[config.mk]
export PLATFORM = asap7
export DESIGN_NAME = traffic_light_monitor_flat
export DESIGN_NICKNAME = d
export VERILOG_FILES = /design/src/rtl/traffic_pkg.sv /design/src/rtl/traffic_light_monitor_if.sv /design/src/rtl/traffic_street_tracker.sv /design/src/rtl/traffic_light_monitor.sv /design/src/flat_wrapper.sv
export SDC_FILE = /design/constraint.sdc
export NUM_CORES = 1
export LEC_CHECK = 0
export BUFFER_PORTS_ARGS = -buffer_cell BUFx4_ASAP7_75t_R
export CORE_UTILIZATION = 50
export CORNER = WC
export CTS_BUF_LIST = BUFx4_ASAP7_75t_R BUFx8_ASAP7_75t_R
export DETAILED_ROUTE_END_ITERATION = 12
export GPL_ROUTABILITY_DRIVEN = 0
export GPL_TIMING_DRIVEN = 0
export HOLD_SLACK_MARGIN = 8.0
export PLACE_DENSITY = 0.79
export SYNTH_ARGS = -nofsm -noshare
export SYNTH_HDL_FRONTEND = slang
export SYNTH_HIERARCHICAL = 1
export SYNTH_MINIMUM_KEEP_SIZE = 0
export SYNTH_SLANG_ARGS = --single-unit
[constraint.sdc]
# times in ps, capacitances in fF
create_clock -name clk -period 530 [get_ports clk]
set_clock_uncertainty 20 [all_clocks]
set_input_delay 106 -clock clk [delete_from_list [all_inputs] [get_ports clk]]
set_output_delay 106 -clock clk [all_outputs]
set_load 5 [all_outputs]
[src/rtl/traffic_pkg.sv]
// traffic_pkg: shared phase encoding, fault codes and lamp decode helper
// for the traffic light controller and its monitor.
// Contents: phase_t, FLT_* fault code constants, decode_lamps().
package traffic_pkg;

  typedef enum logic [1:0] {
    PH_RED    = 2'd0,
    PH_GREEN  = 2'd1,
    PH_YELLOW = 2'd2,
    PH_UNK    = 2'd3
  } phase_t;

  localparam logic [2:0] FLT_NONE         = 3'd0;
  localparam logic [2:0] FLT_ILLEGAL_LAMP = 3'd1;
  localparam logic [2:0] FLT_CONFLICT     = 3'd2;
  localparam logic [2:0] FLT_BAD_SEQ      = 3'd3;
  localparam logic [2:0] FLT_YELLOW_TIME  = 3'd4;
  localparam logic [2:0] FLT_SHORT_GREEN  = 3'd5;

  // A street only has a meaningful phase when exactly one lamp is lit.
  function automatic phase_t decode_lamps(input logic g, input logic y, input logic r);
    phase_t ph;
    unique case ({g, y, r})
      3'b100:  ph = PH_GREEN;
      3'b010:  ph = PH_YELLOW;
      3'b001:  ph = PH_RED;
      default: ph = PH_UNK;
    endcase
    return ph;
  endfunction

endpackage

[src/rtl/traffic_light_monitor_if.sv]
// traffic_light_monitor_if: the six lamp outputs of the traffic light controller.
// Ports: Ga/Ya/Ra (street A), Gb/Yb/Rb (street B); all synchronous to the controller clock.
// Modports: master = controller (drives lamps), slave = monitor (observes lamps).
interface traffic_light_monitor_if;
  logic Ga, Ya, Ra;
  logic Gb, Yb, Rb;

  modport master (output Ga, Ya, Ra, Gb, Yb, Rb);
  modport slave  (input  Ga, Ya, Ra, Gb, Yb, Rb);
endinterface

[src/rtl/traffic_street_tracker.sv]
// traffic_street_tracker: per-street phase tracker; decodes lamps, runs the phase FSM
// and duration counter, and flags violations of the current sample (combinational flags).
// Ports: clk, reset_n, g/y/r lamps in; phase (registered), sample_phase, illegal, bad_seq,
// yellow_time, short_green, green_done out.
module traffic_street_tracker
  import traffic_pkg::*;
#(
  parameter int YELLOW_CYCLES = 5,
  parameter int MIN_GREEN     = 6,
  parameter int CNT_W         = 8
) (
  input  logic   clk,
  input  logic   reset_n,
  input  logic   g,
  input  logic   y,
  input  logic   r,
  output phase_t phase,
  output phase_t sample_phase,
  output logic   illegal,
  output logic   bad_seq,
  output logic   yellow_time,
  output logic   short_green,
  output logic   green_done
);

  localparam logic [CNT_W-1:0] CNT_ONE = CNT_W'(1);
  localparam logic [CNT_W-1:0] CNT_MAX = '1;
  localparam logic [CNT_W-1:0] Y_CNT   = CNT_W'(YELLOW_CYCLES);
  localparam logic [CNT_W-1:0] G_MIN   = CNT_W'(MIN_GREEN);

  phase_t           state_q, state_d;
  logic [CNT_W-1:0] cnt_q, cnt_d;
  // Set when the current phase was entered from a known phase; a phase
  // picked up from UNK has an unknown true length and is not timed.
  logic             checked_q, checked_d;
  phase_t           cur;

  assign cur          = decode_lamps(g, y, r);
  assign sample_phase = cur;
  assign phase        = state_q;

  always_ff @(posedge clk or negedge reset_n) begin
    if (!reset_n) begin
      state_q   <= PH_UNK;
      cnt_q     <= '0;
      checked_q <= 1'b0;
    end else begin
      state_q   <= state_d;
      cnt_q     <= cnt_d;
      checked_q <= checked_d;
    end
  end

  always_comb begin
    state_d     = cur;
    cnt_d       = cnt_q;
    checked_d   = checked_q;
    illegal     = (cur == PH_UNK);
    bad_seq     = 1'b0;
    yellow_time = 1'b0;
    short_green = 1'b0;
    green_done  = 1'b0;

    if (cur == PH_UNK) begin
      cnt_d     = '0;
      checked_d = 1'b0;
    end else if (cur != state_q) begin
      cnt_d     = CNT_ONE;
      checked_d = (state_q != PH_UNK);
      unique case (state_q)
        PH_RED:    bad_seq = (cur != PH_GREEN);
        PH_GREEN: begin
          bad_seq = (cur != PH_YELLOW);
          if (cur == PH_YELLOW) begin
            green_done  = 1'b1;
            short_green = checked_q && (cnt_q < G_MIN);
          end
        end
        PH_YELLOW: begin
          bad_seq = (cur != PH_RED);
          if (cur == PH_RED) yellow_time = checked_q && (cnt_q != Y_CNT);
        end
        default: ;  // from UNK any valid phase is accepted
      endcase
    end else begin
      if (cnt_q != CNT_MAX) cnt_d = cnt_q + CNT_ONE;
      // Fires once, on the sample that takes the count to YELLOW_CYCLES+1.
      if (cur == PH_YELLOW && checked_q && cnt_q == Y_CNT) yellow_time = 1'b1;
    end
  end

endmodule

[src/rtl/traffic_light_monitor.sv]
// traffic_light_monitor: passive lamp safety/timing checker beside the controller.
// Ports: clk, reset_n, lamps (slave modport); phase_a/phase_b, fault, fault_code,
// err_count, green_cnt_a/green_cnt_b. Optional macro MONITOR_STATS_EN builds the counters.
module traffic_light_monitor
  import traffic_pkg::*;
#(
  parameter int YELLOW_CYCLES = 5,
  parameter int MIN_GREEN     = 6,
  parameter int CNT_W         = 8
) (
  input  logic                          clk,
  input  logic                          reset_n,
  traffic_light_monitor_if.slave        lamps,
  output phase_t                        phase_a,
  output phase_t                        phase_b,
  output logic                          fault,
  output logic [2:0]                    fault_code,
  output logic [7:0]                    err_count,
  output logic [15:0]                   green_cnt_a,
  output logic [15:0]                   green_cnt_b
);

  phase_t     samp_a, samp_b;
  logic       ill_a, seq_a, yt_a, sg_a, gd_a;
  logic       ill_b, seq_b, yt_b, sg_b, gd_b;
  logic       conflict;
  logic [2:0] code_d;
  logic       viol;

  traffic_street_tracker #(.YELLOW_CYCLES(YELLOW_CYCLES), .MIN_GREEN(MIN_GREEN), .CNT_W(CNT_W)) u_trk_a (
    .clk(clk), .reset_n(reset_n), .g(lamps.Ga), .y(lamps.Ya), .r(lamps.Ra),
    .phase(phase_a), .sample_phase(samp_a), .illegal(ill_a), .bad_seq(seq_a),
    .yellow_time(yt_a), .short_green(sg_a), .green_done(gd_a)
  );

  traffic_street_tracker #(.YELLOW_CYCLES(YELLOW_CYCLES), .MIN_GREEN(MIN_GREEN), .CNT_W(CNT_W)) u_trk_b (
    .clk(clk), .reset_n(reset_n), .g(lamps.Gb), .y(lamps.Yb), .r(lamps.Rb),
    .phase(phase_b), .sample_phase(samp_b), .illegal(ill_b), .bad_seq(seq_b),
    .yellow_time(yt_b), .short_green(sg_b), .green_done(gd_b)
  );

  // Right-of-way conflict only judged when both streets show a single lamp.
  assign conflict = !ill_a && !ill_b && (samp_a != PH_RED) && (samp_b != PH_RED);

  // Written highest code first so the lowest-numbered violation wins.
  always_comb begin
    code_d = FLT_NONE;
    if (sg_a || sg_b)   code_d = FLT_SHORT_GREEN;
    if (yt_a || yt_b)   code_d = FLT_YELLOW_TIME;
    if (seq_a || seq_b) code_d = FLT_BAD_SEQ;
    if (conflict)       code_d = FLT_CONFLICT;
    if (ill_a || ill_b) code_d = FLT_ILLEGAL_LAMP;
  end

  assign viol = (code_d != FLT_NONE);

  always_ff @(posedge clk or negedge reset_n) begin
    if (!reset_n) begin
      fault      <= 1'b0;
      fault_code <= FLT_NONE;
    end else if (viol && !fault) begin
      fault      <= 1'b1;
      fault_code <= code_d;
    end
  end

`ifdef MONITOR_STATS_EN
  always_ff @(posedge clk or negedge reset_n) begin
    if (!reset_n) begin
      err_count   <= '0;
      green_cnt_a <= '0;
      green_cnt_b <= '0;
    end else begin
      if (viol && err_count != 8'hFF)        err_count   <= err_count + 8'd1;
      if (gd_a && green_cnt_a != 16'hFFFF)   green_cnt_a <= green_cnt_a + 16'd1;
      if (gd_b && green_cnt_b != 16'hFFFF)   green_cnt_b <= green_cnt_b + 16'd1;
    end
  end
`else
  // Green-done pulses have no consumer when statistics are not built.
  logic stats_unused;
  assign stats_unused = gd_a | gd_b;
  assign err_count    = '0;
  assign green_cnt_a  = '0;
  assign green_cnt_b  = '0;
`endif

endmodule

[src/flat_wrapper.sv]
// flat-port wrapper written by rule: the top's interface ports become plain ports
module traffic_light_monitor_flat import traffic_pkg::*;
#(
  parameter int YELLOW_CYCLES = 5,
  parameter int MIN_GREEN     = 6,
  parameter int CNT_W         = 8
)
  (clk, reset_n, phase_a, phase_b, fault, fault_code, err_count, green_cnt_a, green_cnt_b, lamps_Ga, lamps_Ya, lamps_Ra, lamps_Gb, lamps_Yb, lamps_Rb);
  traffic_light_monitor_if lamps_i ();
  input  logic clk;
  input  logic reset_n;
  output phase_t phase_a;
  output phase_t phase_b;
  output logic fault;
  output logic [2:0] fault_code;
  output logic [7:0] err_count;
  output logic [15:0] green_cnt_a;
  output logic [15:0] green_cnt_b;
  input wire logic [$bits(lamps_i.Ga)-1:0] lamps_Ga;
  input wire logic [$bits(lamps_i.Ya)-1:0] lamps_Ya;
  input wire logic [$bits(lamps_i.Ra)-1:0] lamps_Ra;
  input wire logic [$bits(lamps_i.Gb)-1:0] lamps_Gb;
  input wire logic [$bits(lamps_i.Yb)-1:0] lamps_Yb;
  input wire logic [$bits(lamps_i.Rb)-1:0] lamps_Rb;
  assign lamps_i.Ga = lamps_Ga;
  assign lamps_i.Ya = lamps_Ya;
  assign lamps_i.Ra = lamps_Ra;
  assign lamps_i.Gb = lamps_Gb;
  assign lamps_i.Yb = lamps_Yb;
  assign lamps_i.Rb = lamps_Rb;
  traffic_light_monitor #(.YELLOW_CYCLES(YELLOW_CYCLES), .MIN_GREEN(MIN_GREEN), .CNT_W(CNT_W)) u_core (.clk(clk), .reset_n(reset_n), .lamps(lamps_i), .phase_a(phase_a), .phase_b(phase_b), .fault(fault), .fault_code(fault_code), .err_count(err_count), .green_cnt_a(green_cnt_a), .green_cnt_b(green_cnt_b));
endmodule
==> results.yml, run 1 <==
job:
  drv_cap: 0
sta:
  finalHoldViolCount: 0
  tightest_slew_ps: 101
  rsz0062_at_grt: "false"
  whs_ps: 18.3
  setup-violations-final: 0
  finalCriticalPeriod_ps: 499
  fmaxAchievable_mhz: 2010
  period_share_pct: 94.1
  relSlewSlack_pct: 68.5
  final_max_slew_viol_count: 0
clock_network:
  cts_made_buffers: 3
  cts_tree: "done"
  ctsHtreeMaxLevel: 1
  clockBufferDepth: 2
  post-cts-setup-buffer-count: 0
  cts_hold_buf: 0
  cts.sinks: 26
  cts-resized-gates: 0
  clkLatencyLatePin_ps: 78
  clock-root-buffer: "BUFx4"
  clk_pin_slew_ps: 40
critical_path:
  r2r_slack_ps: 31
  crit_family: "simple AND/OR/NAND/NOR gates"
  cp_slowest_cell: "DFFASRHQNx1"
  cp_num_buf_inv: 0
  crit_path_end_kind: "flop"
  worstPathMaxFanout: 5
  cp_cell_sequence: "AND5x1 -> AND3x1 -> OR5x1 -> OAI21x1 -> OR4x1 -> OA31x2 -> OAI22x1"
  r2r-start: "u_core/u_trk_b/cnt_q[6]"
  crit_arrival_ps: 525
  slowest_delay_ps: 114
  r2r_cells: 7
  regToRegEndpoint: "u_core/fault_code[0]"
  crit_type: "flop to flop"
  crit_start: "u_core/u_trk_b/cnt_q[6]"
  start_kind: "flop"
  worstPathRequired_ps: 557
global_routing:
  first_global_vias: 1976
  track_usage_pct: 6.66
  grt_pass1_wl_um: 800
  grt_overflow: 0
  grt_max_degree: 27
synthesis:
  synth_xor_area_share_pct: 2.20
  yosysUniqueCellTypes: 33
  yosysWarnings: 35
  synth_compound_area_share_pct: 13.9
  ys_seq_area_share_pct: 33.7
  synthAdderAreaFrac_pct: 0.899
  syn_area_um2: 29.2
  avgSynthCellArea_um2: 0.120
  ys_seq_elements: 26
  synth_comb_area_leader: "simple AND/OR/NAND/NOR gates"
  synthCells: 243
  synth-simple-area-share_pct: 29.3
pwr:
  p_leak_uw: 0.422
  p_per_area_nw_per_um2: 2590
  max-vdd-ir-drop_v: 0.000860
  power.total_uw: 91.0
die:
  dieArea_um2: 93.0
  die_h_um: 9.64
  io-pin-count: 56
  coreArea_um2: 57.6
  start_util_pct: 50.7
  num_rows: 28
  fp.dieW_um: 9.64
min_path:
  hold_class: "input port to asynchronous set/reset pin"
route:
  route.vias.total: 2115
  wl_um: 491
  drc: 0
  viasPerCell: 5.63
  drt_iter0_drc: 38
  antenna_left: 0
  wl_per_cell_um: 1.31
  dr.pass1.iters: 3
finish:
  layout_common_cells: "BUFx2 (40), TIELOx1 (40), DFFASRHQNx1 (26), TIEHIx1 (26), INVx1 (20)"
  n_fill_cell: 342
  drive_gt1_share_pct: 35.9
  final_nets: 329
  diodes: 0
  area_growth_pct: 20.4
placed_design:
  dpl.hpwl_um: 395
  io_buffers: 11
status:
  status: "finished, final reports clean"
-- flip-flops by register name, indices dropped and copies added (netlist names) --
register and flops:
u_core/u_trk_b/phase 2, u_core/fault_code 3, u_core/u_trk_a/phase 2, u_core/fault 1, u_core/u_trk_b/checked_q 1, u_core/u_trk_a/checked_q 1
u_core/u_trk_a/cnt_q 8, u_core/u_trk_b/cnt_q 8
-- layer usage --
metal  track usage, %  wire length (um)  up-vias
M7                  0                 0        -
M6                  0                 0        0
M5               3.78                39        0
M4               1.90                34       42
M3               13.2               242      103
M2               13.8               175     1113
M1                  -                 -      857
-- Yosys cell counts --
cell | count | area share [%]
AND2x2 | 6 | 1.8
AND3x1 | 12 | 3.6
AND3x2 | 2 | 0.70
AND4x1 | 2 | 0.70
AND4x2 | 2 | 0.80
AND5x1 | 4 | 1.6
AO21x1 | 11 | 3.3
AOI211x1 | 2 | 1.2
AOI21x1 | 1 | 0.40
BUFx2 | 40 | 10
BUFx3 | 4 | 1.2
BUFx6f | 8 | 4.0
DFFASRHQNx1 | 26 | 34
INVx1 | 20 | 3.0
INVx2 | 6 | 1.2
MAJx2 | 2 | 0.90
NAND2x1 | 18 | 5.4
NOR2x1 | 11 | 3.3
OA211x2 | 7 | 2.8
OA21x2 | 7 | 2.4
OA22x2 | 1 | 0.50
OA31x2 | 1 | 0.75
OAI21x1 | 5 | 2.0
OAI22x1 | 1 | 0.50
OR2x2 | 9 | 2.7
OR3x1 | 18 | 5.4
OR3x2 | 1 | 0.35
OR4x1 | 4 | 1.4
OR5x1 | 4 | 1.6
TIEHIx1 | 3 | 0.45
TIELOx1 | 1 | 0.15
XNOR2x2 | 2 | 1.1
XOR2x2 | 2 | 1.1
-- worst max-delay path by stage --
stage | cells past startpoint | endpoint
2_1_floorplan | 9 | u_core/fault_code[0]
3_5_place_dp | 9 | u_core/fault_code[0]
3_3_place_gp | 9 | u_core/fault_code[0]
5_1_grt | 9 | u_core/fault_code[0]
6_report | 7 | u_core/fault_code[0]
4_1_cts | 7 | u_core/fault_code[0]
-- where the power goes --
group,switching (uW),total [uW],internal (uW)
sequential,1.44,31.9,30.4
clock,13.4,26.4,13.0
combinational,19.7,32.6,12.6
-- worst register-to-register path, delay by kind of cell (launching register included) --
kind	cells	stage delay (ps)
AND/OR/NAND/NOR	4	244
flip-flops	1	114
AO/OA/AOI/OAI	3	90
-- area by class of cell --
class,count,area (um^2),area share [%]
Buffer,52,4.43,12.6
Clock buffer,4,0.481,1.37
Inverter,26,1.22,3.48
Multi-Input combinational cell,135,13.5,38.4
Sequential cell,26,9.86,28.0
Tap cell,56,1.63,4.65
Tie cell,66,2.89,8.21
Timing Repair Buffer,11,1.12,3.19
-- cell families (layout without fill, tap and decap cells) --
logic type      count (synthesis)  after routing
compound gates                 36             36
xor+xnor                        4              4
fa+ha+maj                       2              2
buf+inv                        78             93
flops                          26             26
other cells                     4             66
simple gates                   93             93
-- stage by stage --
stage,setup slack [ps],instance area (um^2),cells,util (%),setup TNS (ps)
finish,31.4,35.2,376,61.1,0
global route,17.9,35.2,376,61.1,0
CTS,31.2,35.2,376,61.1,0
detailed placement,-3.32,34.7,372,60.2,-3.32
global placement,-4.25,34.7,372,60.2,-4.25
floorplan,34.3,31.9,305,-,0
Note: power is estimated with default switching activity, not from simulation.
==> run 2, diff against run 1 <==
--- a/config.mk
+++ b/config.mk
@@ -6,13 +6,14 @@
 export NUM_CORES = 1
 export LEC_CHECK = 0
 export BUFFER_PORTS_ARGS = -buffer_cell BUFx4_ASAP7_75t_R
+export CORE_ASPECT_RATIO = 1.75
 export CORE_UTILIZATION = 50
 export CORNER = WC
-export CTS_BUF_LIST = BUFx4_ASAP7_75t_R BUFx8_ASAP7_75t_R
 export DETAILED_ROUTE_END_ITERATION = 12
 export GPL_ROUTABILITY_DRIVEN = 0
 export GPL_TIMING_DRIVEN = 0
 export HOLD_SLACK_MARGIN = 8.0
+export MAX_ROUTING_LAYER = M5
 export PLACE_DENSITY = 0.79
 export SYNTH_ARGS = -nofsm -noshare
 export SYNTH_HDL_FRONTEND = slang
==> run 2 against run 1 <==
Effect of this change: maximum frequency down 0.26%; largest cell class unchanged; non-clock buffer count increased by 1; die area rose by 1.3%; highest routed layer unchanged; sequential cell count unchanged; first-iteration DRC count shrank 32%; via count shrank 1.6%; clock-buffer cell count unchanged; largest power group unchanged; critical path type unchanged.
==> results.yml, run 2 (synthesis results as in run 1) <==
status:
  status: "finished, final reports clean"
critical_path:
  worstPathMaxFanout: 8
  r2r_cells: 9
  worstPathRequired_ps: 559
  crit_type: "flop to flop"
  slowest_delay_ps: 106
  cp_cell_sequence: "BUFx6f -> INVx2 -> OR3x1 -> AO21x1 -> AND4x2 -> OAI21x1 -> OR4x1 -> OA31x2 -> OAI22x1"
  crit_arrival_ps: 529
  start_kind: "flop"
  crit_path_end_kind: "flop"
  r2r_slack_ps: 30
  cp_slowest_cell: "DFFASRHQNx1"
clock_network:
  cts_hold_buf: 0
  cts.sinks: 26
  cts_made_buffers: 3
  cts_tree: "done"
  clockBufferDepth: 2
  post-cts-setup-buffer-count: 0
  clkLatencyLatePin_ps: 78
  clock-root-buffer: "BUFx2"
  clk_pin_slew_ps: 71
  ctsHtreeMaxLevel: 1
  cts-resized-gates: 0
route:
  viasPerCell: 5.27
  wl_per_cell_um: 1.26
  route.vias.total: 2081
  drc: 0
  dr.pass1.iters: 2
  antenna_left: 0
  m2_length_um: 185
  wl_um: 498
  drt_iter0_drc: 26
  wl_m4_um: 36
  wl_m3_um: 258
sta:
  final_max_slew_viol_count: 0
  tightest_slew_ps: 103
  period_share_pct: 94.3
  finalHoldViolCount: 0
  relSlewSlack_pct: 67.8
  fmaxAchievable_mhz: 2000
  fin_tns_setup_ps: 0
  finalCriticalPeriod_ps: 500
  setup-violations-final: 0
  rsz0062_at_grt: "false"
  whs_ps: 34.6
finish:
  finalInstanceArea_um2: 35.7
  diodes: 0
  largestRegisters: "u_core/u_trk_a/cnt_q (8), u_core/u_trk_b/cnt_q (8), u_core/fault_code (3)"
  area_growth_pct: 22.1
  final_common_cell: "BUFx2"
  finish.utilization_pct: 62.4
  drive_gt1_share_pct: 36.1
  final_nets: 330
  layout_common_cells: "BUFx2 (44), TIELOx1 (40), DFFASRHQNx1 (26), TIEHIx1 (26), INVx1 (20)"
pwr:
  max-vdd-ir-drop_v: 0.00146
  p_seq_share_pct: 36.3
  intPower_uw: 52.6
  clock_power_share_pct: 26.6
  p_per_area_nw_per_um2: 2460
  p_sw_uw: 34.9
  switching_share_pct: 39.7
  power.total_uw: 87.9
  pwr-share-comb_pct: 37.1
  p_leak_uw: 0.421
die:
  die_h_um: 12.1
  fp.dieW_um: 7.78
  num_rows: 37
  coreArea_um2: 57.2
  start_util_pct: 51.1
  dieArea_um2: 94.2
  io-pin-count: 56
global_routing:
  grt_max_degree: 27
  first_global_vias: 2024
  track_usage_pct: 8.84
  grt_pass1_wl_um: 842
  grt_overflow: 0
min_path:
  hold_class: "input port to asynchronous set/reset pin"
job:
  drv_cap: 0
placed_design:
  placed_area_um2: 35.2
  dpl.hpwl_um: 407
  io_buffers: 11
==> run 2: cell type report <==
type / count / area, um^2
Clock buffer: 4 / 0.394
Multi-Input combinational cell: 135 / 13.5
Sequential cell: 26 / 9.86
Tie cell: 66 / 2.89
Buffer: 52 / 4.43
Tap cell: 74 / 2.16
Inverter: 26 / 1.22
Timing Repair Buffer: 12 / 1.20
Fill cell: 354 / 21.5
==> run 2: metrics by stage <==
| step | setup slack [ps] | instances |
|---|---|---|
| floorplan | 34.3 | 305 |
| global placement | -0.812 | 390 |
| detailed placement | -3.78 | 390 |
| finish | 30.1 | 395 |
| CTS | 29.4 | 394 |
| global route | 15.5 | 395 |
==> run 2: final timing paths <==
| kind | start | to |
|---|---|---|
| max | u_core/u_trk_a/phase[1] | u_core/fault_code[0] |
| min | reset_n | u_core/fault_code[2] |
| max reg2reg | u_core/u_trk_a/phase[1] | u_core/fault_code[0] |
| min reg2reg | u_core/fault_code[0] | u_core/fault_code[0] |
| max in group asynchronous | reset_n | u_core/u_trk_a/phase[0] |
| min in group clk | lamps_Rb | u_core/u_trk_b/phase[1] |
==> run 2: per-layer routing <==
layer	GRT usage (%)	share of wire, %	vias up
M7	-	0	-
M6	-	0	0
M5	2.75	3.6	0
M4	1.63	7.2	18
M3	14.7	52	87
M2	13.7	37	1117
M1	-	-	859
==> run 2: critical path, delay by kind of cell, from the launching register on <==
kind,cells,cell delay (ps)
flip-flops,1,106
AO/OA/AOI/OAI,4,125
buffers and inverters,2,56
AND/OR/NAND/NOR,3,165
==> run 2: power groups by stage <==
stage | clock network (uW) | logic (uW) | registers (uW)
3_3_place_gp | 0 | 32.0 | 32.9
3_5_place_dp | 0 | 32.2 | 32.9
4_1_cts | 23.6 | 32.2 | 31.9
6_report | 23.4 | 32.6 | 32.0
5_1_grt | 25.1 | 34.1 | 32.1
2_1_floorplan | 0 | 28.2 | 32.7
